**src/rtl/ahb_lite_pkg.sv**
```systemverilog
// Shared constants, controller state type and the Collatz step rule.
package ahb_lite_pkg;

    localparam int DATA_W = 8;
    localparam int ADDR_W = 8;

    localparam logic [ADDR_W-1:0] ADDR_OPERAND = 8'h00;
    localparam logic [ADDR_W-1:0] ADDR_RESULT  = 8'h01;
    localparam logic [ADDR_W-1:0] ADDR_STATUS  = 8'h02;

    typedef enum logic [2:0] {
        WR_ADDR,
        WR_DATA,
        RD_ADDR,
        RD_DATA,
        DONE
    } ctrl_state_t;

    // All arithmetic wraps at DATA_W bits.
    function automatic logic [DATA_W-1:0] collatz_next(
        input logic [DATA_W-1:0] n
    );
        logic [DATA_W-1:0] odd;
        odd = (n << 1) + n + DATA_W'(1);
        return n[0] ? odd : (n >> 1);
    endfunction

endpackage

```
**src/rtl/ahb_lite_controller.sv**
```systemverilog
// Bus master walking the Collatz sequence from VALUE to 1 via the step engine.
// Optional step counter output enabled by AHB_LITE_STEP_COUNT_EN.
module ahb_lite_controller
    import ahb_lite_pkg::*;
#(
    parameter logic [DATA_W-1:0] VALUE = 8'd7
) (
    input  logic              clock,
    input  logic              reset_n,
    input  logic              readyout,
    input  logic [DATA_W-1:0] rdata,
    output logic              write,
    output logic              trans,
    output logic [ADDR_W-1:0] waddr,
    output logic [DATA_W-1:0] wdata,
    output logic [DATA_W-1:0] value
`ifdef AHB_LITE_STEP_COUNT_EN
    ,
    output logic [7:0]        steps
`endif
);

    localparam ctrl_state_t START = (VALUE == 8'd1) ? DONE : WR_ADDR;

    ctrl_state_t       state;
    ctrl_state_t       next_state;
    logic [DATA_W-1:0] value_next;
    logic              rd_done;

    always_ff @(posedge clock or negedge reset_n) begin
        if (!reset_n) state <= START;
        else          state <= next_state;
    end

    always_comb begin
        next_state = state;
        value_next = value;
        rd_done    = 1'b0;
        unique case (state)
            WR_ADDR: if (trans && readyout) next_state = WR_DATA;
            WR_DATA: if (readyout) next_state = RD_ADDR;
            RD_ADDR: if (trans && readyout) next_state = RD_DATA;
            RD_DATA: begin
                if (readyout) begin
                    rd_done    = 1'b1;
                    value_next = rdata;
                    next_state = (rdata == 8'd1) ? DONE : WR_ADDR;
                end
            end
            DONE:    next_state = DONE;
            default: next_state = START;
        endcase
    end

    // Bus outputs are registered from the next state so reset holds them at 0.
    always_ff @(posedge clock or negedge reset_n) begin
        if (!reset_n) begin
            trans <= 1'b0;
            write <= 1'b0;
            waddr <= '0;
            wdata <= '0;
            value <= VALUE;
        end else begin
            value <= value_next;
            trans <= (next_state == WR_ADDR) || (next_state == RD_ADDR);
            write <= (next_state == WR_ADDR);
            waddr <= (next_state == RD_ADDR) ? ADDR_RESULT : ADDR_OPERAND;
            if (next_state == WR_ADDR) wdata <= value_next;
        end
    end

`ifdef AHB_LITE_STEP_COUNT_EN
    always_ff @(posedge clock or negedge reset_n) begin
        if (!reset_n) begin
            steps <= '0;
        end else if (rd_done && (steps != 8'hff)) begin
            steps <= steps + 8'd1;
        end
    end
`endif

endmodule

```
**config.mk**
```make
export PLATFORM = asap7
export DESIGN_NAME = ahb_lite_controller
export DESIGN_NICKNAME = d
export VERILOG_FILES = /design/src/rtl/ahb_lite_pkg.sv /design/src/rtl/ahb_lite_controller.sv
export SDC_FILE = /design/constraint.sdc
export NUM_CORES = 1
export LEC_CHECK = 0
export BUFFER_PORTS_ARGS = -buffer_cell BUFx3_ASAP7_75t_R
export CAP_MARGIN = 5
export CORE_UTILIZATION = 52
export CORNER = BC
export DETAILED_ROUTE_END_ITERATION = 10
export PLACE_DENSITY = 0.8
export RECOVER_POWER = 25
export SLEW_MARGIN = 20
export SYNTH_ARGS = -nofsm -noshare
export SYNTH_HDL_FRONTEND = slang
export SYNTH_SLANG_ARGS = --single-unit
```
**constraint.sdc**
```tcl
# times in ps, capacitances in fF
create_clock -name clock -period 260 [get_ports clock]
set_clock_uncertainty 10 [all_clocks]
set_input_delay 13 -clock clock [delete_from_list [all_inputs] [get_ports clock]]
set_output_delay 13 -clock clock [all_outputs]
set_load 3 [all_outputs]
```
Yosys cells after proc, flatten, opt, wreduce, memory -nomap -nowiden
Cells that the tools add are included.

operators by class
  equal/unequal tests = 6
  mux-type cells = 9
  reductions and logical operators = 4

operator list
  kind                                            count
  two-way mux 8 bit                               2
  two-way mux 3 bit                               5
  one-hot mux 3 bit (5 select lines)              1
  == test 3 x 2 -> 1 bit (second input constant)  3
  == test 8 x 1 -> 1 bit (second input constant)  1
  zero test 3 bit                                 2
  == test 3 x 1 -> 1 bit (second input constant)  1
  == test 3 bit (second input constant)           1
  logical AND 1 bit                               1
  logical OR 1 bit                                1
  two-way mux 1 bit                               1

word-level totals
  register bits after elaboration = 22
  input bits = 11
  output and inout port bits = 26
  logic and storage cells = 25

Longest topological paths before layout
Gate-level depths: netlist (run 1).

  depth after elaboration = 6
  gate-level depth with buffers = 7
  gate-level depth less buffers = 6

Least setup slack after synthesis (run 1)
OpenSTA, ideal clock, no wires.

  path kind = register to register
  start point = reg state[0]
  end point = reg wdata[0]
  library setup time = 14.7 ps
  arrival = 169.8 ps
  data required time = 235.3 ps
  path slack = 65.5 ps
  stages on the path, launching flop included = 7
  path buffers = 2
  period minus slack after synthesis = 194.5 ps
  cells stage by stage = DFFASRHQNx1 > OR4x2 > BUFx10 > OAI21x1 > BUFx6f > OR4x1 > OA21x2

on the way
  longest elaborated chain between the ends = 3
  elaborated cells between the ends (all ways) = 12
  those cells by class = eq/ne (4); mux (6); reduce/logical (2)

ends and longest elaborated chain
  item                                         RTL line                   source
  start, declared                              ahb_lite_controller.sv:25  ctrl_state_t state;
  start signal, assigned                       ahb_lite_controller.sv:32  else state <= next_state;
  == test 3 bit, or another cell as far along  ahb_lite_controller.sv:39  unique case (state)
  one-hot mux 3 bit (5 select lines) (*)       ahb_lite_controller.sv:39
  named net next_state[2]                      ahb_lite_controller.sv:26  ctrl_state_t next_state;
  zero test 3 bit (*)                          ahb_lite_controller.sv:68  if (next_state == WR_ADDR) wdata <= value_next;
  end signal, assigned                         ahb_lite_controller.sv:68
  end, declared                                ahb_lite_controller.sv:15  output logic [DATA_W-1:0] wdata,

The timed path passes the listed nets; every way through them passes the cells marked *.
A chain may end at the register's enable or synchronous reset.

Worst setup path in the final report (run 1)
  start point = reg state[0]
  end point = reg wdata[7]

on the way
  longest elaborated chain between the ends = 3
  elaborated cells between the ends (all ways) = 12
  those cells by class = eq/ne (4); mux (6); reduce/logical (2)

ends and longest elaborated chain
  item                                         RTL line
  == test 3 bit, or another cell as far along  ahb_lite_controller.sv:39
  one-hot mux 3 bit (5 select lines)           ahb_lite_controller.sv:39
  zero test 3 bit                              ahb_lite_controller.sv:68

Parallel ways exist; a longest one is shown, timed or not.

==> summary.md, run 1 <==
| Metric | Value |
|---|---|
| Status | complete, no violations |
| Worst path depth | 4 |
| Top cells by area, synth | DFFASRHQNx1, INVx1, AOI21x1, AND5x1, OR4x1 |
| Most numerous cell in the Yosys netlist | INVx1 |
| Compound-Gate Fraction of Synth Area | 0.140 |
| Hold-fix buffer count after cts | 4 |
| Share of cells above drive strength 1 | 0.305 |
| Area after DPL | 20.0 sq um |
| Power per Cell Area | 8430 nW/um^2 |
| Filler Cell Count | 166 |
| CP max-delay cell | DFFASRHQNx1 |
| Synth Instances | 115 |
| Buffers and inverters on the worst path | 0 |
| Max_cap viols | 0 |
| Sequential share of the synthesized area | 0.513 |
| Design Power | 174 uW |
| Final setup vio count | 0 |
| Die area | 57.7 sq um |
| Maximum clock path buffer count | 2 |
| Worst slew margin | 0.770 |
| Fin. max-slew vios | 0 |
| Post_cts resized | 0 |
| Post-DP HPWL | 237 um |
| R2R cell count | 4 |
| CP Class | reg2reg |
| Sw Share | 0.280 |
| DRC | 0 |
| Largest family of logic cells by synthesized area | simple AND/OR/NAND/NOR gates |
| Post-place setup slack | 37.1 ps |
| Arr. time, crit path | 250 ps |
| Comb pwr share | 0.103 |
| Slew @ Worst Pin | 73.7 ps |
| XOR/XNOR share of the synthesized area | 0 |
| First-pass GRT wire length | 478 um |
| Routed M3 length | 139 um |
| Antenna Cells | 0 |
| Critical path cell sequence | OR4x2, OAI21x1, NOR3x2, OA21x2 |
| Root buffer selected by CTS | BUFx2 |
| DR WL M4 | 27 um |
| Drt first pass iters | 2 |
| Mean post-synth cell area | 0.141 sq um |
| Number of hold violations in the final report | 0 |
| Final worst slack | 32.8 ps |
| Crit-path max FO | 11 |
| Area grow syn2layout | 27.0% |
| Vias in the first global route | 1050 |
| Top cell type's share of synthesized area | 0.513 |
| # IOs | 37 |
| Yosys cell types | 24 |
| Chip Height | 7.59 um |
| # clock sinks | 22 |
| Final hold slack | 2.00 ps |
| Multi-input combinational cell area | 5.18 sq um |
| Synth area leader | DFFASRHQNx1 |
| HP Class | in2reg |
| Area share of fa/ha/maj cells after synthesis | 0 |
| Starting Density | 0.542 |
| Crit-path max cell delay | 58 ps |
| Leakage power | 0.0113 uW |
| Simple-Gate Fraction of Synth Area | 0.178 |
| Peak Freq | 4400 MHz |
| CP delay by family, top | simple AND/OR/NAND/NOR gates |
| Synth cell count leaders | INVx1, DFFASRHQNx1, AOI21x1, BUFx2, OR4x1 |
| DRT M2 WL | 106 um |
| Final Instance Area | 20.7 sq um |
| Initial drt markers | 5 |
| Wire length per cell | 1.38 um |
| Main synth FF type | DFFASRHQNx1 |
| Die X-Extent | 7.59 um |
| Gp weighted congestion | 0.476 |
| Register area | 8.34 sq um |
| Highest Signal Layer | M5 |
| Fin crit share | 0.874 |
| Worst hold stages | 4 |
| Pint | 125 uW |
| Required @ worst endpoint | 282 ps |
| Sequential power share | 0.498 |
| Mapped Area | 16.3 sq um |
| Largest net degree at the start of global routing | 23 |
| Clock power share | 0.400 |
| Layout Nets | 179 |
| Clock-pin slew on the worst setup and hold paths | 26 ps |
| Post-CTS Setup Inserts | 0 |
| Unrepaired setup endpoints after global routing | false |
| Post-route antenna net violation count | 0 |
| Routed vias/inst | 5.49 |
| Num CTS Buffers | 3 |
| Vias | 1136 |
| Routed WL | 286 um |
| Total track usage | 0.0634 |
| Core area | 30.0 sq um |
| CTS tree | done |
| Gr ovfl total | 0 |
| Peak supply drop | 4580 uV |
| Seq cells post-synth | 22 |
| Yosys warning count | 1 |
| Setup TNS | 0 ps |
| Clk Latency, worst-skew pair | 34 ps |
| Asr flop ratio synth | 1.00 |
| H-tree Lvls | 1 |
| Critical path endpoint category | flop |
| Switching power | 48.8 uW |
| I/O Buffers | 29 |
| Startpoint Class | flop |
| Final min period | 227 ps |
| Row count | 20 |
worst register-to-register path, stage by stage (launching register included):
cell and delay [ps]:
DFFASRHQNx1 58, OR4x2 53, OAI21x1 44, NOR3x2 35
OA21x2 26
kinds of logic after synthesis:
kind of cell / after synthesis
buffers and inverters: 45
AO/OA/AOI/OAI: 20
AND/OR/NAND/NOR: 26
flip-flops: 22
other: 2
through the flow:
stage,cells,util
floorplan,142,-
global placement,199,0.666
detailed placement,199,0.666
CTS,207,0.688
global route,207,0.688
finish,207,0.688
final timing paths:
check                           slack (ps)          startpoint              endpoint
worst max-delay path                    33  state[0]$_DFF_PN0_  wdata[7]$_DFFE_PN0P_
worst min-delay path                     2            readyout    waddr[0]$_DFF_PN0_
worst max register to register          33  state[0]$_DFF_PN0_  wdata[7]$_DFFE_PN0P_
worst min register to register          31  value[0]$_DFF_PN1_    value[0]$_DFF_PN1_
max in group asynchronous              193             reset_n    value[0]$_DFF_PN1_
min in group asynchronous                8             reset_n    waddr[0]$_DFF_PN0_
layer usage:
layer  up-vias  track usage
M1         439            -
M2         604        0.140
M3          73        0.125
M4          20       0.0228
M5           0       0.0255
M6           0            0
M7           -            0
final cells by class:
class,count,area share
multi-input combinational,46,0.251
sequential,22,0.404
tie,29,0.0614
inverter,32,0.0685
clock buffer,4,0.0191
timing repair buffer,34,0.140
tap,40,0.0565
layout by cell type (no fill, tap or decap), drive strengths merged:
| cell | instances |
|---|---|
| TIELO | 7 |
| TIEHI | 22 |
| OA21 | 7 |
| AO21 | 2 |
| NOR2 | 3 |
| OAI21 | 2 |
| AND5 | 7 |
| AND3 | 2 |
| AND2 | 1 |
| OR5 | 1 |
| OR4 | 9 |
| NOR3 | 1 |
| BUF | 38 |
| OA31 | 1 |
| AOI21 | 8 |
| DFFASRHQN | 22 |
| OR3 | 2 |
| INV | 32 |
sequential cells by signal, indices dropped and copies added (netlist names):
| register | flops |
|---|---|
| value | 8 |
| wdata | 8 |
| state | 3 |
| trans | 1 |
| waddr | 1 |
| write | 1 |
power by group through the flow:
| stage | logic (uW) | clock network (uW) | registers (uW) |
|---|---|---|---|
| after CTS | 17.8 | 70.0 | 86.7 |
| after floorplan | 10.6 | 0 | 89.6 |
| after global routing | 19.0 | 73.7 | 86.7 |
| after global placement | 16.3 | 0 | 89.6 |
| final | 17.9 | 69.6 | 86.7 |
| after detailed placement | 16.4 | 0 | 89.6 |
Power figures use the tool's default switching activity.
==> run 2, diff against run 1 <==
--- a/config.mk
+++ b/config.mk
@@ -7,10 +7,10 @@
 export LEC_CHECK = 0
 export BUFFER_PORTS_ARGS = -buffer_cell BUFx3_ASAP7_75t_R
 export CAP_MARGIN = 5
-export CORE_UTILIZATION = 52
+export CORE_UTILIZATION = 56
 export CORNER = BC
 export DETAILED_ROUTE_END_ITERATION = 10
-export PLACE_DENSITY = 0.8
+export PLACE_DENSITY = 0.86
 export RECOVER_POWER = 25
 export SLEW_MARGIN = 20
 export SYNTH_ARGS = -nofsm -noshare
==> constraint.sdc (replaced) <==
# times in ps, capacitances in fF
create_clock -name clock -period 290 [get_ports clock]
set_clock_uncertainty 10 [all_clocks]
set_input_delay 14.5 -clock clock [delete_from_list [all_inputs] [get_ports clock]]
set_output_delay 14.5 -clock clock [all_outputs]
set_load 3 [all_outputs]
==> run 2 against run 1 <==
Effect of this change:
- register-to-register slack better by 27 ps
- critical path depth did not move
- sequential power decreased by 10%
- die area fell by 5.3%
- sequential share of layout area increased by 0.32 points
- utilization increased by 6.0 points
- hold slack got worse by 0.48 ps
- final cell count fell by 0.97%
- power decreased by 16%
- combinational power is 9% lower
- sequential cell count is the same
- critical endpoint is now wdata[4]$_DFFE_PN0P_
==> summary.md, run 2 (synthesis gave the netlist of run 1 again) <==
| Metric | Value |
|---|---|
| Largest net degree at the start of global routing | 23 |
| Number of hold violations in the final report | 0 |
| H-tree Lvls | 1 |
| # clock sinks | 22 |
| Antenna Cells | 0 |
| DRC | 0 |
| Worst r2r src | state[0]$_DFF_PN0_ |
| Routed vias/inst | 5.69 |
| Share of cells above drive strength 1 | 0.305 |
| Maximum clock path buffer count | 2 |
| Worst r2r dst | wdata[4]$_DFFE_PN0P_ |
| Required @ worst endpoint | 314 ps |
| Chip Height | 7.39 um |
| Leakage power | 0.0112 uW |
| Switching power | 48.0 uW |
| Sequential power share | 0.529 |
| Critical path endpoint category | flop |
| Wire length per cell | 1.55 um |
| Hold-fix buffer count after cts | 4 |
| Peak Freq | 4340 MHz |
| CP Class | reg2reg |
| Vias | 1166 |
| Final Instance Area | 20.5 sq um |
| Clock power share | 0.360 |
| Worst reg2reg setup slack | 60 ps |
| First-pass GRT wire length | 523 um |
| Status | complete, no violations |
| Drt first pass iters | 2 |
| Layout Nets | 179 |
| Pint | 99.0 uW |
| Initial drt markers | 16 |
| Power per Cell Area | 7170 nW/um^2 |
| Die X-Extent | 7.39 um |
| Worst slew margin | 0.762 |
| Final min period | 230 ps |
| I/O Buffers | 29 |
| Arr. time, crit path | 254 ps |
| Post-DP HPWL | 255 um |
| Starting Density | 0.593 |
| Post_cts resized | 0 |
| R2R cell count | 4 |
| Die area | 54.6 sq um |
| Root buffer selected by CTS | BUFx2 |
| Post-CTS Setup Inserts | 0 |
| Total track usage | 0.0773 |
| Fin. max-slew vios | 0 |
| Num CTS Buffers | 3 |
| # IOs | 37 |
| Most frequent cells in the layout | INVx1, BUFx3, DFFASRHQNx1, TIEHIx1 |
| Fin crit share | 0.794 |
| Comb pwr share | 0.111 |
| Biggest regs | value (8), wdata (8), state (3) |
| Max_cap viols | 0 |
| Row count | 19 |
| Vias in the first global route | 1188 |
| Slew @ Worst Pin | 76.1 ps |
| Unrepaired setup endpoints after global routing | false |
| Core area | 27.4 sq um |
| Design Power | 147 uW |
| Peak supply drop | 3690 uV |
| Worst Setup EP | wdata[4]$_DFFE_PN0P_ |
| CP startpoint | state[0]$_DFF_PN0_ |
| Area grow syn2layout | 26.0% |
| Routed WL | 317 um |
| Setup TNS | 0 ps |
| Startpoint Class | flop |
| Sw Share | 0.327 |
| Area after DPL | 19.9 sq um |
| Clk Latency, worst-skew pair | 35 ps |
| Crit-path max FO | 11 |
| Final setup vio count | 0 |
| Most common cell after layout, fill and taps aside | INVx1 |
| Clock-pin slew on the worst setup and hold paths | 29 ps |
| Post-route antenna net violation count | 0 |
| Gp weighted congestion | 0.493 |
| Gr ovfl total | 0 |
| HP Class | in2reg |
| CTS tree | done |
run 2: power by group through the flow:
stage / sequential (uW) / clock [uW] / combinational, uW
5_1_grt: 77.7 / 56.1 / 17.1
3_5_place_dp: 80.3 / 0 / 14.9
3_3_place_gp: 80.3 / 0 / 14.7
6_report: 77.7 / 53.0 / 16.3
2_1_floorplan: 80.3 / 0 / 9.52
4_1_cts: 77.7 / 53.0 / 16.1
run 2: stage by stage:
step / instances / hold WS [ps] / utilization / setup slack [ps]
final: 205 / 1.52 / 0.747 / 59.8
after global routing: 205 / 1.18 / 0.747 / 53.0
after CTS: 205 / 1.03 / 0.748 / 62.0
after detailed placement: 197 / 9.21 / 0.727 / 65.6
after global placement: 197 / 8.96 / 0.727 / 72.1
after floorplan: 142 / -21.3 / - / 95.5
run 2: how the worst min path moves through the flow:
stage,start,endpoint,slack [ps],depth (start not counted)
final,rdata[1],state[2]$_DFF_PN0_,2,3
after global routing,rdata[1],state[2]$_DFF_PN0_,1,3
after CTS,rdata[1],state[2]$_DFF_PN0_,1,3
after detailed placement,reset_n,write$_DFF_PN0_,9,1
after global placement,reset_n,write$_DFF_PN0_,9,1
after floorplan,reset_n,value[0]$_DFF_PN1_,-21,0
run 2: final cells by class:
type	instances	area (sq um)
Multi-Input combinational cell	46	5.18
Clock buffer	3	0.219
Tap cell	38	1.11
Timing Repair Buffer	34	2.90
Sequential cell	22	8.34
Inverter	32	1.41
Tie cell	29	1.27
Fill cell	148	6.93
Clock inverter	1	0.0729
run 2: layer usage:
metal	vias to the layer above	track usage	routed length, um
M7	-	0	0
M6	0	0	0
M5	0	0.0367	22
M4	27	0.0303	34
M3	80	0.162	166
M2	620	0.151	93
M1	439	-	-
run 2: critical path, cell delays in order (launching register included):
cell	delay (ps)
DFFASRHQNx1	59
OR4x2	53
OAI21x1	44
NOR3x2	33
OA21x2	25
==> run 3, diff against run 2 <==
--- a/config.mk
+++ b/config.mk
@@ -7,10 +7,10 @@
 export LEC_CHECK = 0
 export BUFFER_PORTS_ARGS = -buffer_cell BUFx3_ASAP7_75t_R
 export CAP_MARGIN = 5
-export CORE_UTILIZATION = 56
+export CORE_UTILIZATION = 47
 export CORNER = BC
 export DETAILED_ROUTE_END_ITERATION = 10
-export PLACE_DENSITY = 0.86
+export PLACE_DENSITY = 0.77
 export RECOVER_POWER = 25
 export SLEW_MARGIN = 20
 export SYNTH_ARGS = -nofsm -noshare
==> constraint.sdc (replaced) <==
# times in ps, capacitances in fF
create_clock -name clock -period 200 [get_ports clock]
set_clock_uncertainty 10 [all_clocks]
set_input_delay 10 -clock clock [delete_from_list [all_inputs] [get_ports clock]]
set_output_delay 10 -clock clock [all_outputs]
set_load 3 [all_outputs]
==> run 3 against run 2 <==
Effect of this change:
- register-to-register slack got worse by 50 ps
- die area grew 14%
- first-iteration DRC count is 50% higher
- utilization fell by 8.6 points
- sequential cell count stayed put
- fmax increased by 21%
- via count is 3.2% higher
- clock power grew 41%
- critical path type unchanged
- highest routed layer unchanged
- critical endpoint is now wdata[3]$_DFFE_PN0P_
==> summary.md, run 3 (synthesis gave the netlist of run 1 again) <==
| Metric | Value |
|---|---|
| Die X-Extent | 7.88 um |
| HP Class | in2reg |
| Startpoint Class | flop |
| Antenna Cells | 0 |
| I/O Buffers | 29 |
| Switching power | 68.3 uW |
| Clock power share | 0.349 |
| Worst reg2reg setup slack | 10 ps |
| Routed vias/inst | 5.37 |
| Worst slew margin | 0.767 |
| Core Util, Final | 0.661 |
| Row count | 21 |
| CTS tree | done |
| Vias | 1203 |
| Critical path endpoint category | flop |
| H-tree Lvls | 1 |
| Leakage power | 0.0126 uW |
| Arr. time, crit path | 204 ps |
| Vias in the first global route | 1165 |
| R2R cell count | 5 |
| Wire length per cell | 1.29 um |
| Maximum clock path buffer count | 2 |
| Post-route antenna net violation count | 0 |
| Fin crit share | 0.949 |
| DRC | 0 |
| Largest net degree at the start of global routing | 23 |
| Clk Latency, worst-skew pair | 35 ps |
| Num CTS Buffers | 3 |
| Final setup vio count | 0 |
| Post-DP HPWL | 233 um |
| Gp weighted congestion | 0.484 |
| Final min period | 190 ps |
| Share of cells above drive strength 1 | 0.368 |
| Comb pwr share | 0.125 |
| Clock-pin slew on the worst setup and hold paths | 28 ps |
| Final hold slack | 1.84 ps |
| # clock sinks | 22 |
| Pint | 146 uW |
| Max_cap viols | 0 |
| # IOs | 37 |
| Peak supply drop | 5700 uV |
| CP Class | reg2reg |
| Area grow syn2layout | 34.4% |
| Starting Density | 0.492 |
| Fin. max-slew vios | 0 |
| Worst hold stages | 4 |
| Routed WL | 290 um |
| Crit-path max FO | 9 |
| Sequential power share | 0.526 |
| Sw Share | 0.319 |
| Worst r2r dst | wdata[3]$_DFFE_PN0P_ |
| Power per Cell Area | 9800 nW/um^2 |
| Hold Path Sink | value[0]$_DFF_PN1_ |
| Total track usage | 0.0612 |
| Initial drt markers | 24 |
| Root buffer selected by CTS | BUFx2 |
| Worst hold start | rdata[0] |
| Most common cell after layout, fill and taps aside | BUFx3 |
| Chip Height | 7.88 um |
| Most frequent cells in the layout | BUFx3, INVx1, DFFASRHQNx1, TIEHIx1, BUFx2 |
| Layout Nets | 194 |
| Biggest regs | value (8), wdata (8), state (3) |
| Status | complete, no violations |
| Filler Cell Count | 200 |
| Multi-input combinational cell area | 5.19 sq um |
| Worst r2r src | state[0]$_DFF_PN0_ |
| Drt first pass iters | 2 |
| Required @ worst endpoint | 214 ps |
| Die area | 62.1 sq um |
| Gr ovfl total | 0 |
| Slew @ Worst Pin | 74.4 ps |
| Number of hold violations in the final report | 0 |
| Core area | 33.1 sq um |
| Unrepaired setup endpoints after global routing | false |
| Register area | 8.34 sq um |
| Setup TNS | 0 ps |
| First-pass GRT wire length | 487 um |
| Peak Freq | 5270 MHz |
## run 3: area by class of cell
class	instances	area share
tie	29	0.0580
multi-input combinational	46	0.237
clock buffer	3	0.0100
sequential	22	0.381
inverter	32	0.0647
timing repair buffer	49	0.189
clock inverter	1	0.00333
tap	42	0.0560
## run 3: stage by stage
step / power [uW] / worst slack (ps) / cells / cell area, sq um
floorplan: 130 / 5.52 / 142 / 17.5
global placement: 138 / 7.87 / 206 / 20.5
detailed placement: 138 / 3.35 / 206 / 20.5
CTS: 215 / 0.812 / 221 / 21.6
global route: 221 / 5.71 / 224 / 21.9
finish: 214 / 10.2 / 224 / 21.9
## run 3: how the worst max path moves through the flow
stage          cells past startpoint                from                    to
2_1_floorplan                      6  state[0]$_DFF_PN0_  wdata[0]$_DFFE_PN0P_
5_1_grt                            5  state[0]$_DFF_PN0_  wdata[3]$_DFFE_PN0P_
6_report                           5  state[0]$_DFF_PN0_  wdata[3]$_DFFE_PN0P_
4_1_cts                            5  state[0]$_DFF_PN0_  wdata[7]$_DFFE_PN0P_
3_3_place_gp                       5  state[0]$_DFF_PN0_  wdata[3]$_DFFE_PN0P_
3_5_place_dp                       4  state[0]$_DFF_PN0_  wdata[7]$_DFFE_PN0P_
## run 3: critical path: stages, from the launching register on
cell and delay, ps:
DFFASRHQNx1 59, OR4x2 38, OAI21x1 21, BUFx6f 20, OR4x1 13, OA21x2 16
## run 3: routing by layer
metal / wire length, um / track usage / vias up
M7: 0 / 0 / -
M6: 0 / 0 / 0
M5: 14 / 0.0259 / 0
M4: 31 / 0.0257 / 24
M3: 140 / 0.121 / 69
M2: 104 / 0.130 / 641
M1: - / - / 469
## run 3: repair_timing
item	CTS	global route
setup buffers	0	1
gates resized for setup	0	1
endpoints found under the setup margin	0	8
hold buffers	11	2
hold endpoints to repair	30	2
## run 3: power by group through the flow
| stage | combinational, uW | clock, uW | sequential [uW] |
|---|---|---|---|
| floorplan | 13.8 | 0 | 116 |
| global placement | 21.3 | 0 | 116 |
| detailed placement | 21.5 | 0 | 116 |
| CTS | 25.9 | 76.0 | 113 |
| global route | 28.5 | 80.3 | 113 |
| finish | 26.9 | 74.8 | 113 |
